This design was run with modified .lib files in place of the original ASAP7 PDK's. Gate delays, capacitances and power were changed (see the excerpt below), so these are not the results of the original ASAP7. The PDK's .lef, .gds and wire RC files are unchanged.

===== src/rtl/score_keeper.sv =====
// Score bus source: counts apple events, saturates, tracks high score and speed level,
// and issues the one-cycle sync_reset pulse that clears score consumers at game start.
module score_keeper #(
  parameter int unsigned MaxScore  = 99,
  parameter int unsigned LevelStep = 10,
  parameter int unsigned MaxLevel  = 7
) (
  input  logic       clock_25_i,
  input  logic       reset_ni,
  input  logic       start_game_i,
  input  logic       apple_eaten_i,
  input  logic       collision_i,
  output logic [6:0] score_o,
  output logic [6:0] high_score_o,
  output logic       sync_reset_o,
  output logic       game_active_o,
  output logic       new_record_o,
  output logic [2:0] speed_level_o
);

  localparam int unsigned SubW = (LevelStep > 1) ? $clog2(LevelStep) : 1;
  localparam logic [6:0]      MaxScoreL = 7'(MaxScore);
  localparam logic [SubW-1:0] SubLast   = SubW'(LevelStep - 1);
  localparam logic [2:0]      MaxLevelL = 3'(MaxLevel);

  typedef enum logic [1:0] {StIdle, StClear, StPlay, StOver} state_e;

  state_e          state_q;
  logic [6:0]      score_q, high_score_q, hs_base_q;
  logic [2:0]      level_q;
  logic [SubW-1:0] sub_q;
  logic            sync_reset_q, game_active_q, new_record_q;

  logic armed_q;
  logic start_q, apple_q, coll_q;
  logic start_rise_q, apple_rise_q, coll_rise_q;

  logic [6:0] score_inc;
  assign score_inc = score_q + 7'd1;

  // armed_q suppresses the first sample after reset so a level held through reset is no edge.
  always_ff @(posedge clock_25_i or negedge reset_ni) begin
    if (!reset_ni) begin
      armed_q      <= 1'b0;
      start_q      <= 1'b0;
      apple_q      <= 1'b0;
      coll_q       <= 1'b0;
      start_rise_q <= 1'b0;
      apple_rise_q <= 1'b0;
      coll_rise_q  <= 1'b0;
    end else begin
      armed_q      <= 1'b1;
      start_q      <= start_game_i;
      apple_q      <= apple_eaten_i;
      coll_q       <= collision_i;
      start_rise_q <= armed_q & start_game_i & ~start_q;
      apple_rise_q <= armed_q & apple_eaten_i & ~apple_q;
      coll_rise_q  <= armed_q & collision_i & ~coll_q;
    end
  end

  always_ff @(posedge clock_25_i or negedge reset_ni) begin
    if (!reset_ni) begin
      state_q       <= StIdle;
      score_q       <= '0;
      high_score_q  <= '0;
      hs_base_q     <= '0;
      level_q       <= '0;
      sub_q         <= '0;
      sync_reset_q  <= 1'b0;
      game_active_q <= 1'b0;
      new_record_q  <= 1'b0;
    end else begin
      sync_reset_q <= 1'b0;
      unique case (state_q)
        StIdle, StOver: begin
          // Clear on entry to StClear so score reads 0 exactly while sync_reset is high.
          if (start_rise_q) begin
            state_q      <= StClear;
            sync_reset_q <= 1'b1;
            score_q      <= '0;
            level_q      <= '0;
            sub_q        <= '0;
            new_record_q <= 1'b0;
            hs_base_q    <= high_score_q;
          end
        end
        StClear: begin
          state_q       <= StPlay;
          game_active_q <= 1'b1;
        end
        StPlay: begin
          if (apple_rise_q && (score_q < MaxScoreL)) begin
            score_q <= score_inc;
            if (score_inc > high_score_q) high_score_q <= score_inc;
            if (score_inc > hs_base_q)    new_record_q <= 1'b1;
            if (sub_q == SubLast) begin
              sub_q <= '0;
              if (level_q < MaxLevelL) level_q <= level_q + 3'd1;
            end else begin
              sub_q <= sub_q + SubW'(1);
            end
          end
          if (coll_rise_q) begin
            state_q       <= StOver;
            game_active_q <= 1'b0;
          end
        end
      endcase
    end
  end

  assign score_o       = score_q;
  assign high_score_o  = high_score_q;
  assign sync_reset_o  = sync_reset_q;
  assign game_active_o = game_active_q;
  assign new_record_o  = new_record_q;
  assign speed_level_o = level_q;

endmodule

===== config.mk =====
export PLATFORM = asap7
export DESIGN_NAME = score_keeper
export DESIGN_NICKNAME = d
export VERILOG_FILES = /design/src/rtl/score_keeper.sv
export SDC_FILE = /design/constraint.sdc
export NUM_CORES = 1
export LEC_CHECK = 0
export ABC_AREA = 1
export ABC_CLOCK_PERIOD_IN_PS = 170
export BC_NLDM_LIB_FILES = /design/modified/asap7sc7p5t_AO_RVT_FF_nldm_211120.lib /design/modified/asap7sc7p5t_INVBUF_RVT_FF_nldm_220122.lib /design/modified/asap7sc7p5t_OA_RVT_FF_nldm_211120.lib /design/modified/asap7sc7p5t_SIMPLE_RVT_FF_nldm_211120.lib /design/modified/asap7sc7p5t_SEQ_RVT_FF_nldm_220123.lib
export BUFFER_PORTS_ARGS = -buffer_cell BUFx3_ASAP7_75t_R
export CAP_MARGIN = 10
export CORE_MARGIN = 2.5
export CORE_UTILIZATION = 45
export CORNER = BC
export DETAILED_ROUTE_END_ITERATION = 16
export PLACE_DENSITY = 0.64
export SYNTH_ARGS = -nofsm -noshare
export SYNTH_HDL_FRONTEND = slang
export SYNTH_SLANG_ARGS = --single-unit

===== constraint.sdc =====
# times in ps, capacitances in fF
create_clock -name clock_25_i -period 170 [get_ports clock_25_i]
set_input_delay 51 -clock clock_25_i [delete_from_list [all_inputs] [get_ports clock_25_i]]
set_output_delay 51 -clock clock_25_i [all_outputs]
set_load 3 [all_outputs]

===== asap7_excerpts/config.mk =====
# Excerpt of asap7/config.mk
# A value set with ?= is a default, which the design's own settings replace.
export DONT_USE_CELLS          = *x1p*_ASAP7* *xp*_ASAP7*
export DONT_USE_CELLS          += SDF* ICG*
export MIN_ROUTING_LAYER       ?= M2
export MIN_CLK_ROUTING_LAYER   ?= M4
export MAX_ROUTING_LAYER       ?= M7

===== asap7_excerpts/tech.lef =====
# Excerpt of asap7/lef/asap7_tech_1x_201209.lef
LAYER M1
  TYPE ROUTING ;
  DIRECTION VERTICAL ;
  PITCH 0.036 ;
  WIDTH 0.018 ;
END M1
LAYER M2
  TYPE ROUTING ;
  DIRECTION HORIZONTAL ;
  WIDTH 0.018 ;
  PITCH 0.045 0.036 ;
END M2
LAYER M3
  TYPE ROUTING ;
  DIRECTION VERTICAL ;
  PITCH 0.036 ;
  WIDTH 0.018 ;
END M3
LAYER M4
  TYPE ROUTING ;
  DIRECTION HORIZONTAL ;
  PITCH 0.048 ;
  WIDTH 0.024 ;
END M4
LAYER M5
  TYPE ROUTING ;
  DIRECTION VERTICAL ;
  PITCH 0.048 ;
  WIDTH 0.024 ;
END M5
LAYER M6
  TYPE ROUTING ;
  DIRECTION HORIZONTAL ;
  PITCH 0.064 ;
  WIDTH 0.032 ;
END M6
LAYER M7
  TYPE ROUTING ;
  DIRECTION VERTICAL ;
  PITCH 0.064 ;
  WIDTH 0.032 ;
  TYPE ROUTING ;
  DIRECTION VERTICAL ;
END M7
# Excerpt of asap7/lef/asap7sc7p5t_28_R_1x_220121a.lef
SITE asap7sc7p5t
  CLASS CORE ;
  SIZE 0.054 BY 0.270 ;
END asap7sc7p5t

===== asap7_excerpts/setRC.tcl =====
# Excerpt of asap7/setRC.tcl
# Resistance in kohm and capacitance in fF, per um of wire. Final timing uses extracted values instead.
set_layer_rc -layer M2 -resistance 4.62311E-02 -capacitance 1.84542E-01
set_layer_rc -layer M3 -resistance 3.63251E-02 -capacitance 1.53955E-01
set_layer_rc -layer M4 -resistance 2.03083E-02 -capacitance 1.89434E-01
set_layer_rc -layer M5 -resistance 1.93005E-02 -capacitance 1.71593E-01
set_layer_rc -layer M6 -resistance 1.18619E-02 -capacitance 1.76146E-01
set_layer_rc -layer M7 -resistance 1.25311E-02 -capacitance 1.47030E-01
set_wire_rc -signal -resistance 3.23151E-02 -capacitance 1.73323E-01
set_wire_rc -clock -resistance 5.13971E-02 -capacitance 1.44549E-01

===== asap7_excerpts/modified/cells.lib =====
/* Modified .lib (not the original ASAP7 values) */
/* Excerpt of the modified library that the flow read. Cells: for some kinds of gate, the type with
   the most total area after synthesis (run 1). It also covers part of the worst setup path after
   layout (run 1). Delay tables are given for some arcs of that path, cut to the rows and columns
   near its slews and loads. Of an arc's conditions, only those that set its delay on the path are
   kept. The other tables are samples, cut to their first index points. Units and nominal
   conditions, the same in each file, are given once. Everything else is left out. */
/* /design/modified/asap7sc7p5t_AO_RVT_FF_nldm_211120.lib (modified) */
library (asap7sc7p5t_AO_RVT_FF_nldm_211120) {
  delay_model : table_lookup;
  capacitive_load_unit (1,ff);
  leakage_power_unit : "1pW";
  time_unit : "1ps";
  voltage_unit : "1V";
  nom_voltage : 0.77;
  lu_table_template (delay_template_7x7_x1) {
    variable_1 : input_net_transition;
    variable_2 : total_output_net_capacitance;
  }
  cell (AO21x1_ASAP7_75t_R) {
    area : 0.08748;
    leakage_power () {
      value : 69.7128;
    }
    pin (Y) {
      direction : output;
      function : "(A1 * A2) + (B)";
      max_capacitance : 46.08;
      timing () {
        related_pin : "B";
        timing_sense : positive_unate;
        timing_type : combinational;
        when : "(!A1 * A2)";
        cell_fall (delay_template_7x7_x1) {
          index_1 ("5, 10, 20");
          index_2 ("5.76, 11.52");
          values ( \
            "19.2368, 28.4822", \
            "20.0068, 29.257", \
            "21.4809, 30.7234" \
          );
        }
      }
    }
    pin (A1) {
      direction : input;
      capacitance : 0.595208;
    }
    pin (A2) {
      direction : input;
      capacitance : 0.608806;
    }
    pin (B) {
      direction : input;
      capacitance : 0.609084;
    }
  }
}
/* /design/modified/asap7sc7p5t_INVBUF_RVT_FF_nldm_220122.lib (modified) */
library (asap7sc7p5t_INVBUF_RVT_FF_nldm_211120) {
  lu_table_template (delay_template_7x7_x1) {
    variable_1 : input_net_transition;
    variable_2 : total_output_net_capacitance;
  }
  power_lut_template (power_template_7x7_x1) {
    variable_1 : input_transition_time;
    variable_2 : total_output_net_capacitance;
  }
  cell (BUFx3_ASAP7_75t_R) {
    area : 0.08748;
    pin (Y) {
      direction : output;
      function : "A";
      max_capacitance : 92.16;
      timing () {
        related_pin : "A";
        timing_sense : positive_unate;
        timing_type : combinational;
        cell_rise (delay_template_7x7_x1) {
          index_1 ("5, 10");
          index_2 ("2.88, 5.76, 11.52, 23.04");
          values ( \
            "6.90076, 8.40762, 11.1713, 16.5182", \
            "7.68435, 9.18549, 11.9452, 17.2929" \
          );
        }
      }
    }
    pin (A) {
      direction : input;
      capacitance : 0.506264;
    }
  }
  cell (BUFx6f_ASAP7_75t_R) {
    area : 0.1458;
    leakage_power () {
      value : 373.13;
    }
    pin (Y) {
      direction : output;
      function : "A";
      max_capacitance : 184.32;
    }
    pin (A) {
      direction : input;
      capacitance : 0.973207;
    }
  }
  cell (INVx1_ASAP7_75t_R) {
    area : 0.04374;
    leakage_power () {
      value : 32.6162;
    }
    pin (Y) {
      direction : output;
      function : "!A";
      max_capacitance : 46.08;
      internal_power () {
        related_pin : "A";
        rise_power (power_template_7x7_x1) {
          index_1 ("5, 10, 20");
          index_2 ("0.72, 1.44");
          values ( \
            "0.196704, 0.202587", \
            "0.189392, 0.192932", \
            "0.191946, 0.193329" \
          );
        }
      }
    }
    pin (A) {
      direction : input;
      capacitance : 0.608507;
    }
  }
  cell (INVx3_ASAP7_75t_R) {
    area : 0.0729;
    pin (Y) {
      direction : output;
      function : "!A";
      max_capacitance : 92.16;
      timing () {
        related_pin : "A";
        timing_sense : negative_unate;
        timing_type : combinational;
        cell_fall (delay_template_7x7_x1) {
          index_1 ("5, 10, 20");
          index_2 ("1.44, 2.88");
          values ( \
            "2.92, 3.81646", \
            "3.61356, 4.79043", \
            "4.48343, 6.0954" \
          );
        }
      }
    }
    pin (A) {
      direction : input;
      capacitance : 1.74391;
    }
  }
}
/* /design/modified/asap7sc7p5t_OA_RVT_FF_nldm_211120.lib (modified) */
library (asap7sc7p5t_OA_RVT_FF_nldm_211120) {
  lu_table_template (delay_template_7x7_x1) {
    variable_1 : input_net_transition;
    variable_2 : total_output_net_capacitance;
  }
  cell (OA21x2_ASAP7_75t_R) {
    area : 0.10206;
    leakage_power () {
      value : 124.313;
    }
    pin (Y) {
      direction : output;
      function : "(A1 * B) + (A2 * B)";
      max_capacitance : 92.16;
      timing () {
        related_pin : "A1";
        timing_sense : positive_unate;
        timing_type : combinational;
        cell_rise (delay_template_7x7_x1) {
          index_1 ("5, 10, 20");
          index_2 ("1.44, 2.88");
          values ( \
            "12.3085, 14.3", \
            "13.4586, 15.4506", \
            "15.6636, 17.6351" \
          );
        }
      }
    }
    pin (A1) {
      direction : input;
      capacitance : 0.593623;
    }
    pin (A2) {
      direction : input;
      capacitance : 0.62255;
    }
    pin (B) {
      direction : input;
      capacitance : 0.610868;
    }
  }
}
/* /design/modified/asap7sc7p5t_SIMPLE_RVT_FF_nldm_211120.lib (modified) */
library (asap7sc7p5t_SIMPLE_RVT_FF_nldm_250407) {
  lu_table_template (delay_template_7x7) {
    variable_1 : input_net_transition;
    variable_2 : total_output_net_capacitance;
  }
  power_lut_template (power_template_7x7) {
    variable_1 : input_transition_time;
    variable_2 : total_output_net_capacitance;
  }
  cell (AND3x1_ASAP7_75t_R) {
    area : 0.08748;
    cell_leakage_power : 52.8755;
    leakage_power () {
      value : 52.8755;
    }
    pin (Y) {
      direction : output;
      function : "(A * B * C)";
      max_capacitance : 46.08;
      timing () {
        related_pin : "A";
        timing_sense : positive_unate;
        timing_type : combinational;
        cell_rise (delay_template_7x7) {
          index_1 ("5, 10, 20");
          index_2 ("0.72, 1.44, 2.88");
          values ( \
            "8.81892, 10.2522, 12.6997", \
            "9.52199, 10.9473, 13.391", \
            "10.9156, 12.3484, 14.7998" \
          );
        }
      }
    }
    pin (A) {
      direction : input;
      capacitance : 0.640256;
    }
    pin (B) {
      direction : input;
      capacitance : 0.600198;
    }
    pin (C) {
      direction : input;
      capacitance : 0.632509;
    }
  }
  cell (MAJx2_ASAP7_75t_R) {
    area : 0.13122;
    cell_leakage_power : 140.326;
    leakage_power () {
      value : 140.326;
    }
    pin (Y) {
      direction : output;
      function : "(A * B) + (A * C) + (B * C)";
      max_capacitance : 92.16;
      timing () {
        related_pin : "A";
        timing_sense : positive_unate;
        timing_type : combinational;
        cell_rise (delay_template_7x7) {
          index_1 ("5, 10, 20");
          index_2 ("1.44, 2.88");
          values ( \
            "8.87527, 10.2484", \
            "9.64664, 11.0176", \
            "11.1725, 12.5394" \
          );
        }
      }
    }
    pin (A) {
      direction : input;
      capacitance : 0.481865;
    }
    pin (B) {
      direction : input;
      capacitance : 0.913011;
    }
    pin (C) {
      direction : input;
      capacitance : 0.786254;
    }
  }
  cell (NAND2x1_ASAP7_75t_R) {
    area : 0.08748;
    cell_leakage_power : 64.9903;
    leakage_power () {
      value : 64.9903;
    }
    pin (Y) {
      direction : output;
      function : "(!A) + (!B)";
      max_capacitance : 46.08;
      timing () {
        related_pin : "A";
        timing_sense : negative_unate;
        timing_type : combinational;
        cell_rise (delay_template_7x7) {
          index_1 ("5, 10");
          index_2 ("0.72, 1.44");
          values ( \
            "4.65296, 5.85432", \
            "5.63639, 6.84492" \
          );
        }
      }
    }
    pin (A) {
      direction : input;
      capacitance : 1.04661;
    }
    pin (B) {
      direction : input;
      capacitance : 1.04813;
    }
  }
  cell (NOR2x1_ASAP7_75t_R) {
    area : 0.08748;
    cell_leakage_power : 68.3506;
    leakage_power () {
      value : 68.3506;
    }
    pin (Y) {
      direction : output;
      function : "(!A * !B)";
      max_capacitance : 46.08;
      internal_power () {
        related_pin : "B";
        rise_power (power_template_7x7) {
          index_1 ("5, 10, 20");
          index_2 ("0.72, 1.44, 2.88");
          values ( \
            "0.745955, 0.763194, 0.777059", \
            "0.726788, 0.741084, 0.759924", \
            "0.723401, 0.730655, 0.74267" \
          );
        }
      }
    }
    pin (A) {
      direction : input;
      capacitance : 0.806186;
    }
    pin (B) {
      direction : input;
      capacitance : 0.817101;
    }
  }
  cell (NOR2x2_ASAP7_75t_R) {
    area : 0.1458;
    pin (Y) {
      direction : output;
      function : "(!A * !B)";
      max_capacitance : 92.16;
      timing () {
        related_pin : "B";
        timing_sense : negative_unate;
        timing_type : combinational;
        cell_rise (delay_template_7x7) {
          index_1 ("5, 10, 20");
          index_2 ("1.44, 2.88, 5.76, 11.52");
          values ( \
            "3.22778, 4.27684, 6.29507, 10.2577", \
            "3.96459, 5.07714, 7.10417, 11.08", \
            "4.90649, 6.38019, 8.7662, 12.7624" \
          );
        }
      }
    }
    pin (A) {
      direction : input;
      capacitance : 1.56015;
    }
    pin (B) {
      direction : input;
      capacitance : 1.64767;
    }
  }
  cell (OR4x1_ASAP7_75t_R) {
    area : 0.10206;
    cell_leakage_power : 68.2901;
    leakage_power () {
      value : 68.2901;
    }
    pin (Y) {
      direction : output;
      function : "(A) + (B) + (C) + (D)";
      max_capacitance : 46.08;
      timing () {
        related_pin : "A";
        timing_sense : positive_unate;
        timing_type : combinational;
        cell_rise (delay_template_7x7) {
          index_1 ("5, 10, 20");
          index_2 ("0.72, 1.44, 2.88");
          values ( \
            "5.84008, 7.0459, 9.30732", \
            "6.67452, 7.88179, 10.1498", \
            "7.82478, 9.05612, 11.3435" \
          );
        }
      }
    }
    pin (A) {
      direction : input;
      capacitance : 0.47299;
    }
    pin (B) {
      direction : input;
      capacitance : 0.441824;
    }
    pin (C) {
      direction : input;
      capacitance : 0.44088;
    }
    pin (D) {
      direction : input;
      capacitance : 0.453919;
    }
  }
  cell (TIEHIx1_ASAP7_75t_R) {
    area : 0.04374;
    cell_leakage_power : 0.873494;
    leakage_power () {
      value : 0.873494;
    }
    pin (H) {
      direction : output;
      function : "1";
    }
  }
  cell (XOR2x2_ASAP7_75t_R) {
    area : 0.16038;
    cell_leakage_power : 162.452;
    leakage_power () {
      value : 162.452;
    }
    pin (Y) {
      direction : output;
      function : "(A * !B) + (!A * B)";
      max_capacitance : 92.16;
      timing () {
        related_pin : "A";
        timing_sense : non_unate;
        timing_type : combinational;
        cell_rise (delay_template_7x7) {
          index_1 ("5, 10");
          index_2 ("1.44, 2.88, 5.76");
          values ( \
            "15.0214, 16.7025, 19.5644", \
            "15.9756, 17.6594, 20.5206" \
          );
        }
      }
    }
    pin (A) {
      direction : input;
      capacitance : 0.896243;
    }
    pin (B) {
      direction : input;
      capacitance : 0.973566;
    }
  }
}
/* /design/modified/asap7sc7p5t_SEQ_RVT_FF_nldm_220123.lib (modified) */
library (asap7sc7p5t_SEQ_RVT_FF_nldm_220123) {
  lu_table_template (delay_template_7x7) {
    variable_1 : input_net_transition;
    variable_2 : total_output_net_capacitance;
  }
  power_lut_template (passive_power_template_7x1) {
    variable_1 : input_transition_time;
  }
  cell (DFFASRHQNx1_ASAP7_75t_R) {
    area : 0.37908;
    leakage_power () {
      value : 181.137;
    }
    pin (QN) {
      direction : output;
      function : "IQN";
      max_capacitance : 46.08;
      timing () {
        related_pin : "CLK";
        timing_sense : non_unate;
        timing_type : rising_edge;
        cell_rise (delay_template_7x7) {
          index_1 ("5, 10, 20");
          index_2 ("0.72, 1.44");
          values ( \
            "25.8607, 28.3331", \
            "26.9213, 29.4007", \
            "28.8168, 31.2964" \
          );
        }
      }
    }
    pin (CLK) {
      direction : input;
      capacitance : 0.49812;
      internal_power () {
        when : "(!D * !RESETN * !SETN * !QN)";
        rise_power (passive_power_template_7x1) {
          index_1 ("5, 10, 20");
          values ( \
            "0.645585, 0.636244, 0.627196" \
          );
        }
      }
    }
    pin (D) {
      direction : input;
      capacitance : 0.617195;
    }
    pin (RESETN) {
      direction : input;
      capacitance : 0.79488;
    }
    pin (SETN) {
      direction : input;
      capacitance : 1.15282;
    }
    ff (IQN,IQNN) {
      clear : "!SETN";
      clocked_on : "CLK";
      next_state : "!D";
      preset : "!RESETN";
    }
  }
}

Results with the modified .lib:
-- Use of the excerpt's cells after synthesis (run 1)
- cells by type (library cell ; count ; area of all instances (um^2)):
    DFFASRHQNx1 ; 40 ; 15.163
    NOR2x1 ; 63 ; 5.511
    NOR2x2 ; 17 ; 2.479
    INVx1 ; 45 ; 1.968
    AO21x1 ; 14 ; 1.225
    NAND2x1 ; 10 ; 0.875
    AND3x1 ; 9 ; 0.787
    XOR2x2 ; 2 ; 0.321
    OA21x2 ; 3 ; 0.306
    BUFx6f ; 2 ; 0.292
    MAJx2 ; 2 ; 0.262
    BUFx3 ; 2 ; 0.175
    OR4x1 ; 1 ; 0.102
    INVx3 ; 1 ; 0.073
    TIEHIx1 ; 1 ; 0.044
    types not in the excerpt (10) ; 53 ; 6.503
    all cells ; 265 ; 36.086

-- Cell delays on the worst setup path of the routed design (run 1)
With extracted wires. A load is pins plus wire; the timer also models wire resistance, so a delay can differ from the table's value at that load.
- kind: flip-flop to flip-flop
- clock arrival at the launching flip-flop: 19.3 ps
- arcs (library cell ; arc ; edges ; input wire delay (ps) ; input transition (ps) ; load capacitance (fF) ; arc delay (ps) ; output arrival (ps)):
    DFFASRHQNx1 ; CLK -> QN ; rise -> rise ; 0.0 ; 16.0 ; 0.58 ; 27.6 ; 46.9
    BUFx3 ; A -> Y ; rise -> rise ; 0.0 ; 8.5 ; 8.81 ; 10.2 ; 57.1
    NOR2x2 ; A -> Y ; rise -> fall ; 0.6 ; 11.4 ; 7.23 ; 8.2 ; 65.8
    NOR2x1 ; B -> Y ; fall -> rise ; 0.5 ; 13.2 ; 1.60 ; 5.6 ; 72.0
    AND3x1 ; A -> Y ; rise -> rise ; 0.1 ; 7.5 ; 0.88 ; 9.5 ; 81.5
    NOR2x1 ; B -> Y ; rise -> fall ; 0.1 ; 5.7 ; 1.93 ; 4.7 ; 86.3
    NOR2x2 ; B -> Y ; fall -> rise ; 0.2 ; 7.8 ; 9.64 ; 9.1 ; 95.6
    INVx3 ; A -> Y ; rise -> fall ; 0.6 ; 17.6 ; 2.68 ; 5.5 ; 101.6
    AO21x1 ; B -> Y ; fall -> fall ; 0.2 ; 6.7 ; 8.44 ; 22.9 ; 124.7
    NOR2x2 ; A -> Y ; fall -> rise ; 1.5 ; 33.2 ; 5.81 ; 9.5 ; 135.7
    NOR2x1 ; B -> Y ; rise -> fall ; 0.9 ; 13.4 ; 1.76 ; 5.6 ; 142.2
    NOR2x2 ; B -> Y ; fall -> rise ; 0.2 ; 7.5 ; 0.66 ; 3.0 ; 145.4
- data arrival time: 145.4 ps
- required time: 181.0 ps
- slack: 35.6 ps

Results with the modified .lib:
==> metrics.txt, run 1 <==
GRT overflow 0; vias in the first global route 2126; Layout Nets 338; Port Buffers 24; share of cells above drive strength 1 0.2275; core area roughly 77 sq um; power density over the cells 51200 nW/um^2; Crit. End Element flip-flop; switching part of the total power 0.3037; clk buf depth 2; vias around 2.2k; part of the power in combinational logic 0.440; GP Congestion around 0.54; Die H roughly 14 um; global-route wire length before repair 1022 um; mapped cell area roughly 36 sq um; crit-path leading delay family simple AND/OR/NAND/NOR gates; dominant cell type by area after synthesis DFFASRHQNx1; worst hold path class flip-flop to flip-flop; final hold vios 0; post-synthesis area per instance approximately 0.14 sq um; Tightest Pin Transition slightly above 70 ps; crit path DAT 145 ps; HPWL Detailed ~470 um; design internal power around 0.0015 W; Max Slew Vio Count 0; die area slightly below 200 sq um; first-pass iteration count of the detailed router 2; Die Wd ~14 um; Reg clk slew, reported paths between 15 and 20 ps; Synth top area share 0.4202; sequential area share after synthesis 0.4202; io pins 25; final setup margin around 36 ps; critical path's slowest cell DFFASRHQNx1; Fillers about 450; Leak between 20 and 25 nW; maximum VDD drop ~11 mV; Startpoint Class flip-flop; unrepaired setup endpoints after global routing no; GRT Util Overall 0.03986; Max Fclk approximately 7400 MHz; Routed WL per cell ~1.5 um; Crit Path Class flip-flop to flip-flop; Flop pwr share 0.421; Syn Inst Count 265; Final period util 0.7905; ANT nets after route 0; P&R area growth vs syn 17.61%; postcts setup bufs 0; Post-CTS Hold Buffers 0; total CTS buffers 5; pre-CTS WS between 30 and 40 ps; TritonCTS clock tree done; drt total wl roughly 610 um; H-tree depth 2; Clk Latency, worst-skew pair 20 ps; Cell Chain, Critical Path BUFx3 > NOR2x2 > NOR2x1 > AND3x1 > NOR2x1 > NOR2x2 > INVx3 > AO21x1 > NOR2x2 > NOR2x1 > NOR2x2; Initial Utilization 0.4688; # diodes 0; max_slew headroom 0.7746; CP peak stage delay 28 ps; sw power roughly 0.00066 W; DRC Markers 0; Critical Path Fanout Max 9; Root Driver BUFx2; Tmin final about 130 ps; MaxCap Viol Count 0; initial DRC count between 40 and 50; clock sink count 40; clock share of power 0.139; Setup-failing EPs final 0; pin count of the biggest net entering global routing 41; outcome completed; CP dominant cell by count NOR2x2; num rows 32; Synth warnings 1; setup tns final 0 ps; FF/Latch Area 15.16 sq um; CTS resizes 0; Data required, critical path between 150 and 200 ps; WP buf/inv 2; flops & latches, synth 40; via/cell ratio between 5 and 6; main area contributors after synthesis DFFASRHQNx1 (42%), NOR2x1 (15%), NOR3x1 (8.4%); area of the multi-input gates between 15 and 20 sq um; Synth cell types 25; clk_skew 2.410 ps
## synth_stat cells, drive strengths merged
cell type	count
AND2	7
AND3	9
AO21	14
AO22	3
AOI21	8
AOI22	4
BUF	5
DFFASRHQN	40
INV	54
MAJ	2
NAND2	11
NAND3	1
NOR2	80
NOR3	19
OA21	3
OR2	1
OR4	1
TIEHI	1
XOR2	2
## final cells by class
cell class	instances	area share
Clock buffer	6	0.01889
Clock inverter	2	0.004809
Inverter	54	0.05909
Multi-Input combinational cell	165	0.4201
Sequential cell	40	0.3573
Tap cell	64	0.04397
Tie cell	41	0.04225
Timing Repair Buffer	26	0.05359
## per-layer routing
layer  vias to the layer above  global-route usage  wire, um  part of all wire
M6                           0                   0         0                 0
M4                          23             0.01559        44             0.072
M1                         901                   -         -                 -
M2                        1217             0.08614       240              0.39
M7                           -                   0         0                 0
M5                           0             0.01155        20             0.033
M3                          79             0.07995       309              0.50
## power by group through the flow
stage                     Combinational, W  Clock, W  Sequential (W)
after detailed placement          0.000963         0        0.000930
after CTS                         0.000966  0.000309        0.000915
after floorplan                   0.000804         0        0.000922
final                             0.000956  0.000303        0.000914
after global placement            0.000960         0        0.000929
after global routing               0.00100  0.000315        0.000921
## cell families (layout without fill, tap and decap cells)
family,count (synthesis),in the layout,share of synthesized area
simple gates,129,129,0.3826
buf+inv,59,88,0.08444
flops,40,40,0.4202
compound gates,32,32,0.09535
fa+ha+maj,2,2,0.007273
xor+xnor,2,2,0.008889
other cells,1,41,0.001212
## state kept, by name (all words and copies together), names as in the netlist
| signal | flops |
|---|---|
| speed_level_o | 3 |
| hs_base_q | 7 |
| coll_rise_q | 1 |
| apple_rise_q | 1 |
| sync_reset_o | 1 |
| sub_q | 4 |
| start_q | 1 |
| start_rise_q | 1 |
| coll_q | 1 |
| score_o | 7 |
| game_active_o | 1 |
| new_record_o | 1 |
| armed_q | 1 |
| apple_q | 1 |
| high_score_o | 7 |
| state_q | 2 |
## worst register-to-register path, stage delays in order, from the launching register on
cell and delay [ps]:
DFFASRHQNx1 28, BUFx3 10, NOR2x2 9, NOR2x1 6
AND3x1 10, NOR2x1 5, NOR2x2 9, INVx3 6
AO21x1 23, NOR2x2 11, NOR2x1 7, NOR2x2 3
## stage by stage
step	instances	utilization	power (W)	cell area (sq um)	hold WS, ps
global placement	390	0.5383	0.001889	41.44	23.75
floorplan	305	-	0.001726	37.84	23.58
detailed placement	390	0.5383	0.001894	41.44	23.91
global route	398	0.5513	0.002240	42.44	24.35
finish	398	0.5513	0.002173	42.44	23.75
CTS	398	0.5513	0.002190	42.44	23.92
## worst paths after layout
path                                                    end              startpoint  slack [ps]  cells past startpoint
worst max register to register  high_score_o[1]$_DFFE_PN0P_  score_o[0]$_DFFE_PN0P_          36                     11
max in group asynchronous            score_o[3]$_DFFE_PN0P_                reset_ni         118                      1
min in group asynchronous          hs_base_q[5]$_DFFE_PN0P_                reset_ni          30                      1
worst max-delay path            high_score_o[1]$_DFFE_PN0P_  score_o[0]$_DFFE_PN0P_          36                     11
worst min register to register       start_rise_q$_DFF_PN0_       start_q$_DFF_PN0_          24                      1
worst min-delay path                 start_rise_q$_DFF_PN0_       start_q$_DFF_PN0_          24                      1
## cell usage in the layout (no fill, tap or decap), types with 4 or more instances in the layout
| master | count |
|---|---|
| AND2x2 | 7 |
| AND3x1 | 9 |
| AO21x1 | 14 |
| AOI21x1 | 8 |
| AOI22x1 | 4 |
| BUFx2 | 5 |
| BUFx3 | 26 |
| DFFASRHQNx1 | 40 |
| INVx1 | 45 |
| INVx2 | 8 |
| NAND2x1 | 10 |
| NOR2x1 | 63 |
| NOR2x2 | 17 |
| NOR3x1 | 19 |
| TIEHIx1 | 41 |
(Power assumes the default switching activity.)
==> run 2, diff against run 1 <==
- ABC_CLOCK_PERIOD_IN_PS: 170 -> 130
- clock period: 170 -> 130 ps (I/O delays scaled with it)
Results with the modified .lib:
==> run 2 against run 1 <==
First-iteration DRC count stayed put. Combinational power rose by 35%. Die area unchanged. Largest cell class unchanged. Global-route usage barely moved. Critical path type unchanged. Flip-flop and latch count did not move. Final cell count rose by 2.8%. Maximum frequency rose by 8.4%. Clock power grew 29%. Non-clock buffer count grew 11. Critical path depth is 2 higher. Utilization is 1.2 points higher.
==> metrics.txt, run 2 (synthesis results as in run 1) <==
Die Wd about 14 um; GP Congestion 0.5443; CTS resizes 0; Core Util, Final 0.5633; Initial Utilization 0.4688; clk buf depth 2; global-route wire length before repair ~1000 um; Data required, critical path ~140 ps; FF/Latch Area approximately 15 sq um; final instance area 43.36 sq um; Die H between 10 and 15 um; crit path DAT roughly 130 ps; r2r setup slk 6 ps; clock sink count 40; io pins 25; GRT Util Overall 0.04018; pin count of the biggest net entering global routing between 40 and 50; Final period util 0.9534; Max Slew Vio Count 0; Tmin final 123.9 ps; Critical Path Fanout Max 5; unrepaired setup endpoints after global routing no; Post-CTS Hold Buffers 0; MaxCap Viol Count 0; final hold vios 0; DP Cell Count approximately 400; clk_skew about 1.7 ps; share of cells above drive strength 1 0.2522; first-pass iteration count of the detailed router 3; die area a little under 200 sq um; vias around 2.2k; via/cell ratio around 5.4; maximum VDD drop 14.11 mV; Layout Nets approximately 350; num rows 32; P&R area growth vs syn 20.16%; outcome completed; GRT overflow 0; max_slew headroom 0.7875; DRC Markers 0; Crit. End Element flip-flop; commonest non-fill, non-tap cell in the layout NOR2x1; Crit Path Class flip-flop to flip-flop; placed instance area 42.40 sq um; Startpoint Class flip-flop; ANT nets after route 0; power density over the cells ~66000 nW/um^2; vias in the first global route between 2k and 2.5k; drt total wl between 600 and 700 um; area of the multi-input gates around 18 sq um; total CTS buffers 5; initial DRC count between 40 and 50; HPWL Detailed ~480 um; Reg clk slew, reported paths about 15 ps; Tightest Pin Transition about 68 ps; Leak around 25 nW; setup tns final 0 ps; # diodes 0; H-tree depth 2; Root Driver BUFx2; TritonCTS clock tree done; Fillers approximately 460; Routed WL per cell 1.482 um; postcts setup bufs 0; Port Buffers 24; worst hold path class input pin to flip-flop; Clk Latency, worst-skew pair approximately 20 ps; most frequent cells in the layout NOR2x1 (63), INVx1 (45), TIEHIx1 (41), DFFASRHQNx1 (40), BUFx3 (38); Cell Count, Final, Fillers Out between 400 and 500; core area between 70 and 80 sq um; Max Fclk ~8100 MHz; Setup-failing EPs final 0
==> run 2: changes by cell type in the layout (fill, tap and decap cells not counted), sizes merged <==
cell,delta
BUF,+12
INV,-1
==> run 2: cell type report <==
type | count | share of cell area
inverter | 54 | 0.05783
sequential | 40 | 0.3497
clock buffer | 7 | 0.02051
timing repair buffer | 37 | 0.07465
clock inverter | 1 | 0.001681
tie | 41 | 0.04136
multi-input combinational | 165 | 0.4112
tap | 64 | 0.04304
==> run 2: power breakdown <==
part	internal [W]	switching (W)	leakage, nW
combinational	0.000701	0.000591	20.1
sequential	0.00109	0.000104	4.14
clock	0.000239	0.000152	1.11
==> run 2: through the flow <==
stage | total power (W) | setup slack (ps) | hold slack [ps]
after floorplan | 0.002257 | 12.60 | 23.58
after global placement | 0.002520 | 11.20 | 23.79
after detailed placement | 0.002527 | 8.993 | 23.96
after CTS | 0.002909 | 6.149 | 15.34
after global routing | 0.002981 | 0.9126 | 14.17
final | 0.002883 | 6.064 | 15.80
==> run 2: layer usage <==
layer | GRT usage | vias to the layer above | routed length, um
M7 | 0 | - | 0
M5 | 0.01258 | 0 | 21
M3 | 0.08225 | 52 | 308
M1 | - | 923 | -
M6 | 0 | 0 | 0
M2 | 0.08315 | 1218 | 247
M4 | 0.01680 | 21 | 30
==> run 2: worst max-delay path: stages, from the launching register on <==
cell and delay [ps]:
DFFASRHQNx1 35, NOR2x1 10, NAND2x2 8, NOR2x2 6
NOR2x2 5, NOR2x2 5, INVx2 5, NOR2x1 4
AOI21x1 7, INVx2 4, NOR2x2 7, BUFx3 8
NOR3x1 5, NOR2x2 4
==> run 2: path summary, 6_finish.rpt <==
path / startpoint / end / cells past startpoint
setup / recovery: score_o[2]$_DFFE_PN0P_ / high_score_o[1]$_DFFE_PN0P_ / 13
hold / removal: collision_i / coll_q$_DFF_PN0_ / 1
setup reg to reg: score_o[2]$_DFFE_PN0P_ / high_score_o[1]$_DFFE_PN0P_ / 13
hold reg to reg: start_q$_DFF_PN0_ / start_rise_q$_DFF_PN0_ / 1
max in group asynchronous: reset_ni / score_o[1]$_DFFE_PN0P_ / 1
min in group asynchronous: reset_ni / score_o[6]$_DFFE_PN0P_ / 1
==> run 3, diff against run 2 <==
- CORE_UTILIZATION: 45 -> 50
- PLACE_DENSITY: 0.64 -> 0.7
- SETUP_SLACK_MARGIN: default -> 30.0
- SKIP_CTS_REPAIR_TIMING: default -> 1
Results with the modified .lib:
==> run 3 against run 2 <==
Die area down 6.5%. Clock-buffer cell count unchanged. Wire length up 16%.
==> metrics.txt, run 3 (synthesis results as in run 1) <==
outcome completed; Crit. End Element flip-flop; Data required, critical path 141 ps; vias 2532; ANT nets after route 0; Routed WL per cell approximately 1.5 um; CP dominant cell by count NOR2x2; Startpoint Class flip-flop; Die Wd between 10 and 15 um; drt total wl ~700 um; clock share of power 0.130; sw power 0.0009771 W; via/cell ratio around 5.5; P&R area growth vs syn 41.41%; Cell Chain, Critical Path NOR2x2 > BUFx6f > AOI21x1 > NOR2x2 > AO22x1 > NOR2x1 > NOR2x1 > NOR2x2 > BUFx3 > NOR3x1 > NOR2x2; MaxCap Viol Count 0; die area between 150 and 200 sq um; critical path's slowest cell DFFASRHQNx1; clk buf depth 2; DP Cell Count 394; num rows 30; io pins 25; Flop pwr share 0.343; total CTS buffers 5; design internal power around 0.0025 W; first-pass iteration count of the detailed router 3; Root Driver BUFx2; setup tns final 0 ps; global-route wire length before repair 999 um; Cell Count, Final, Fillers Out 459; Port Buffers 24; Layout Nets around 400; HPWL Detailed ~480 um; Tightest Pin Transition 84.75 ps; Initial Utilization 0.5289; commonest non-fill, non-tap cell in the layout BUFx3; Die H between 10 and 15 um; H-tree depth 2; pre-CTS WS 8.218 ps; TritonCTS clock tree done; Max Fclk ~8300 MHz; core area 68.23 sq um; Reg clk slew, reported paths 17 ps; Clk Latency, worst-skew pair between 15 and 20 ps; initial DRC count 39; vias in the first global route 2077; Critical Path Fanout Max 6; Final period util 0.9241; total power 0.003502 W; part of the power in combinational logic 0.527; most frequent cells in the layout BUFx3 (68), NOR2x1 (57), TIEHIx1 (41), DFFASRHQNx1 (40), INVx1 (33); GRT Util Overall 0.04197; # diodes 0; power density over the cells 68620 nW/um^2; GP Congestion roughly 0.55; DRC Markers 0; final hold vios 0; Setup-failing EPs final 0; clock sink count 40; clk_skew ~2.3 ps; CP peak stage delay about 34 ps; Max Slew Vio Count 0; maximum VDD drop a little under 20 mV; Crit Path Class flip-flop to flip-flop; switching part of the total power 0.2790; max_slew headroom 0.7352; pin count of the biggest net entering global routing between 40 and 50; crit path DAT 131 ps; share of cells above drive strength 1 0.4211; GRT overflow 0; unrepaired setup endpoints after global routing yes; Tmin final between 100 and 150 ps; final setup margin roughly 9.9 ps; worst hold path class input pin to async pin; Leak roughly 37 nW; Fillers between 300 and 400
run 3: cell types whose count changed in the layout (fill, tap and decap cells not counted), moves of 2 or more:
cell	change
NOR3x1	-6
INVx4	+2
BUFx6f	+22
NOR2x1	-6
BUFx3	+30
NOR3x2	+6
INVx1	-12
NOR2x2	+6
INVx2	+6
INVx3	+3
run 3: power by group through the flow:
stage / registers, W / logic [W] / clock network [W]
final: 0.00120 / 0.00184 / 0.000455
after CTS: 0.00120 / 0.00131 / 0.000458
after global routing: 0.00121 / 0.00192 / 0.000472
after global placement: 0.00122 / 0.00130 / 0
after detailed placement: 0.00122 / 0.00131 / 0
after floorplan: 0.00121 / 0.00107 / 0
run 3: critical path: cells and delay by family (launching register included):
kind / cells / cell delay (ps)
compound gates: 2 / 23
buf+inv: 2 / 14
flops: 1 / 34
simple gates: 7 / 37
run 3: per-stage QoR:
step	hold WS [ps]	utilization	instance area, sq um
2_1_floorplan	23.58	-	38.16
3_3_place_gp	23.82	0.6197	42.28
3_5_place_dp	24.16	0.6197	42.28
4_1_cts	14.80	0.6363	43.42
5_1_grt	12.80	0.7479	51.03
6_report	14.84	0.7479	51.03
run 3: cell type report:
type,instances,area (sq um),share of cell area
clock buffers,7,1.035,0.02029
multi-input cells,165,19.11,0.3746
clock inverters,1,0.1021,0.002000
tie cells,41,1.793,0.03514
flip-flops and latches,40,15.16,0.2971
repair buffers,91,9.273,0.1817
well taps,60,1.750,0.03429
inverters,54,2.799,0.05486
run 3: worst paths after layout:
check / start / endpoint / slack (ps) / cells past startpoint
worst max-delay path: score_o[0]$_DFFE_PN0P_ / high_score_o[5]$_DFFE_PN0P_ / 10 / 11
worst min-delay path: reset_ni / sub_q[2]$_DFFE_PN0P_ / 15 / 1
worst max register to register: score_o[0]$_DFFE_PN0P_ / high_score_o[5]$_DFFE_PN0P_ / 10 / 11
worst min register to register: start_q$_DFF_PN0_ / start_rise_q$_DFF_PN0_ / 24 / 1
max in group asynchronous: reset_ni / hs_base_q[3]$_DFFE_PN0P_ / 86 / 1
min in group clock_25_i: start_game_i / start_q$_DFF_PN0_ / 15 / 1
run 3: layer usage:
| layer | wire (um) | GRT usage | vias to the layer above |
|---|---|---|---|
| M3 | 368 | 0.08261 | 100 |
| M5 | 21 | 0.01047 | 0 |
| M7 | 0 | 0 | - |
| M2 | 260 | 0.09449 | 1384 |
| M4 | 53 | 0.01619 | 21 |
| M6 | 0 | 0 | 0 |
| M1 | - | - | 1027 |
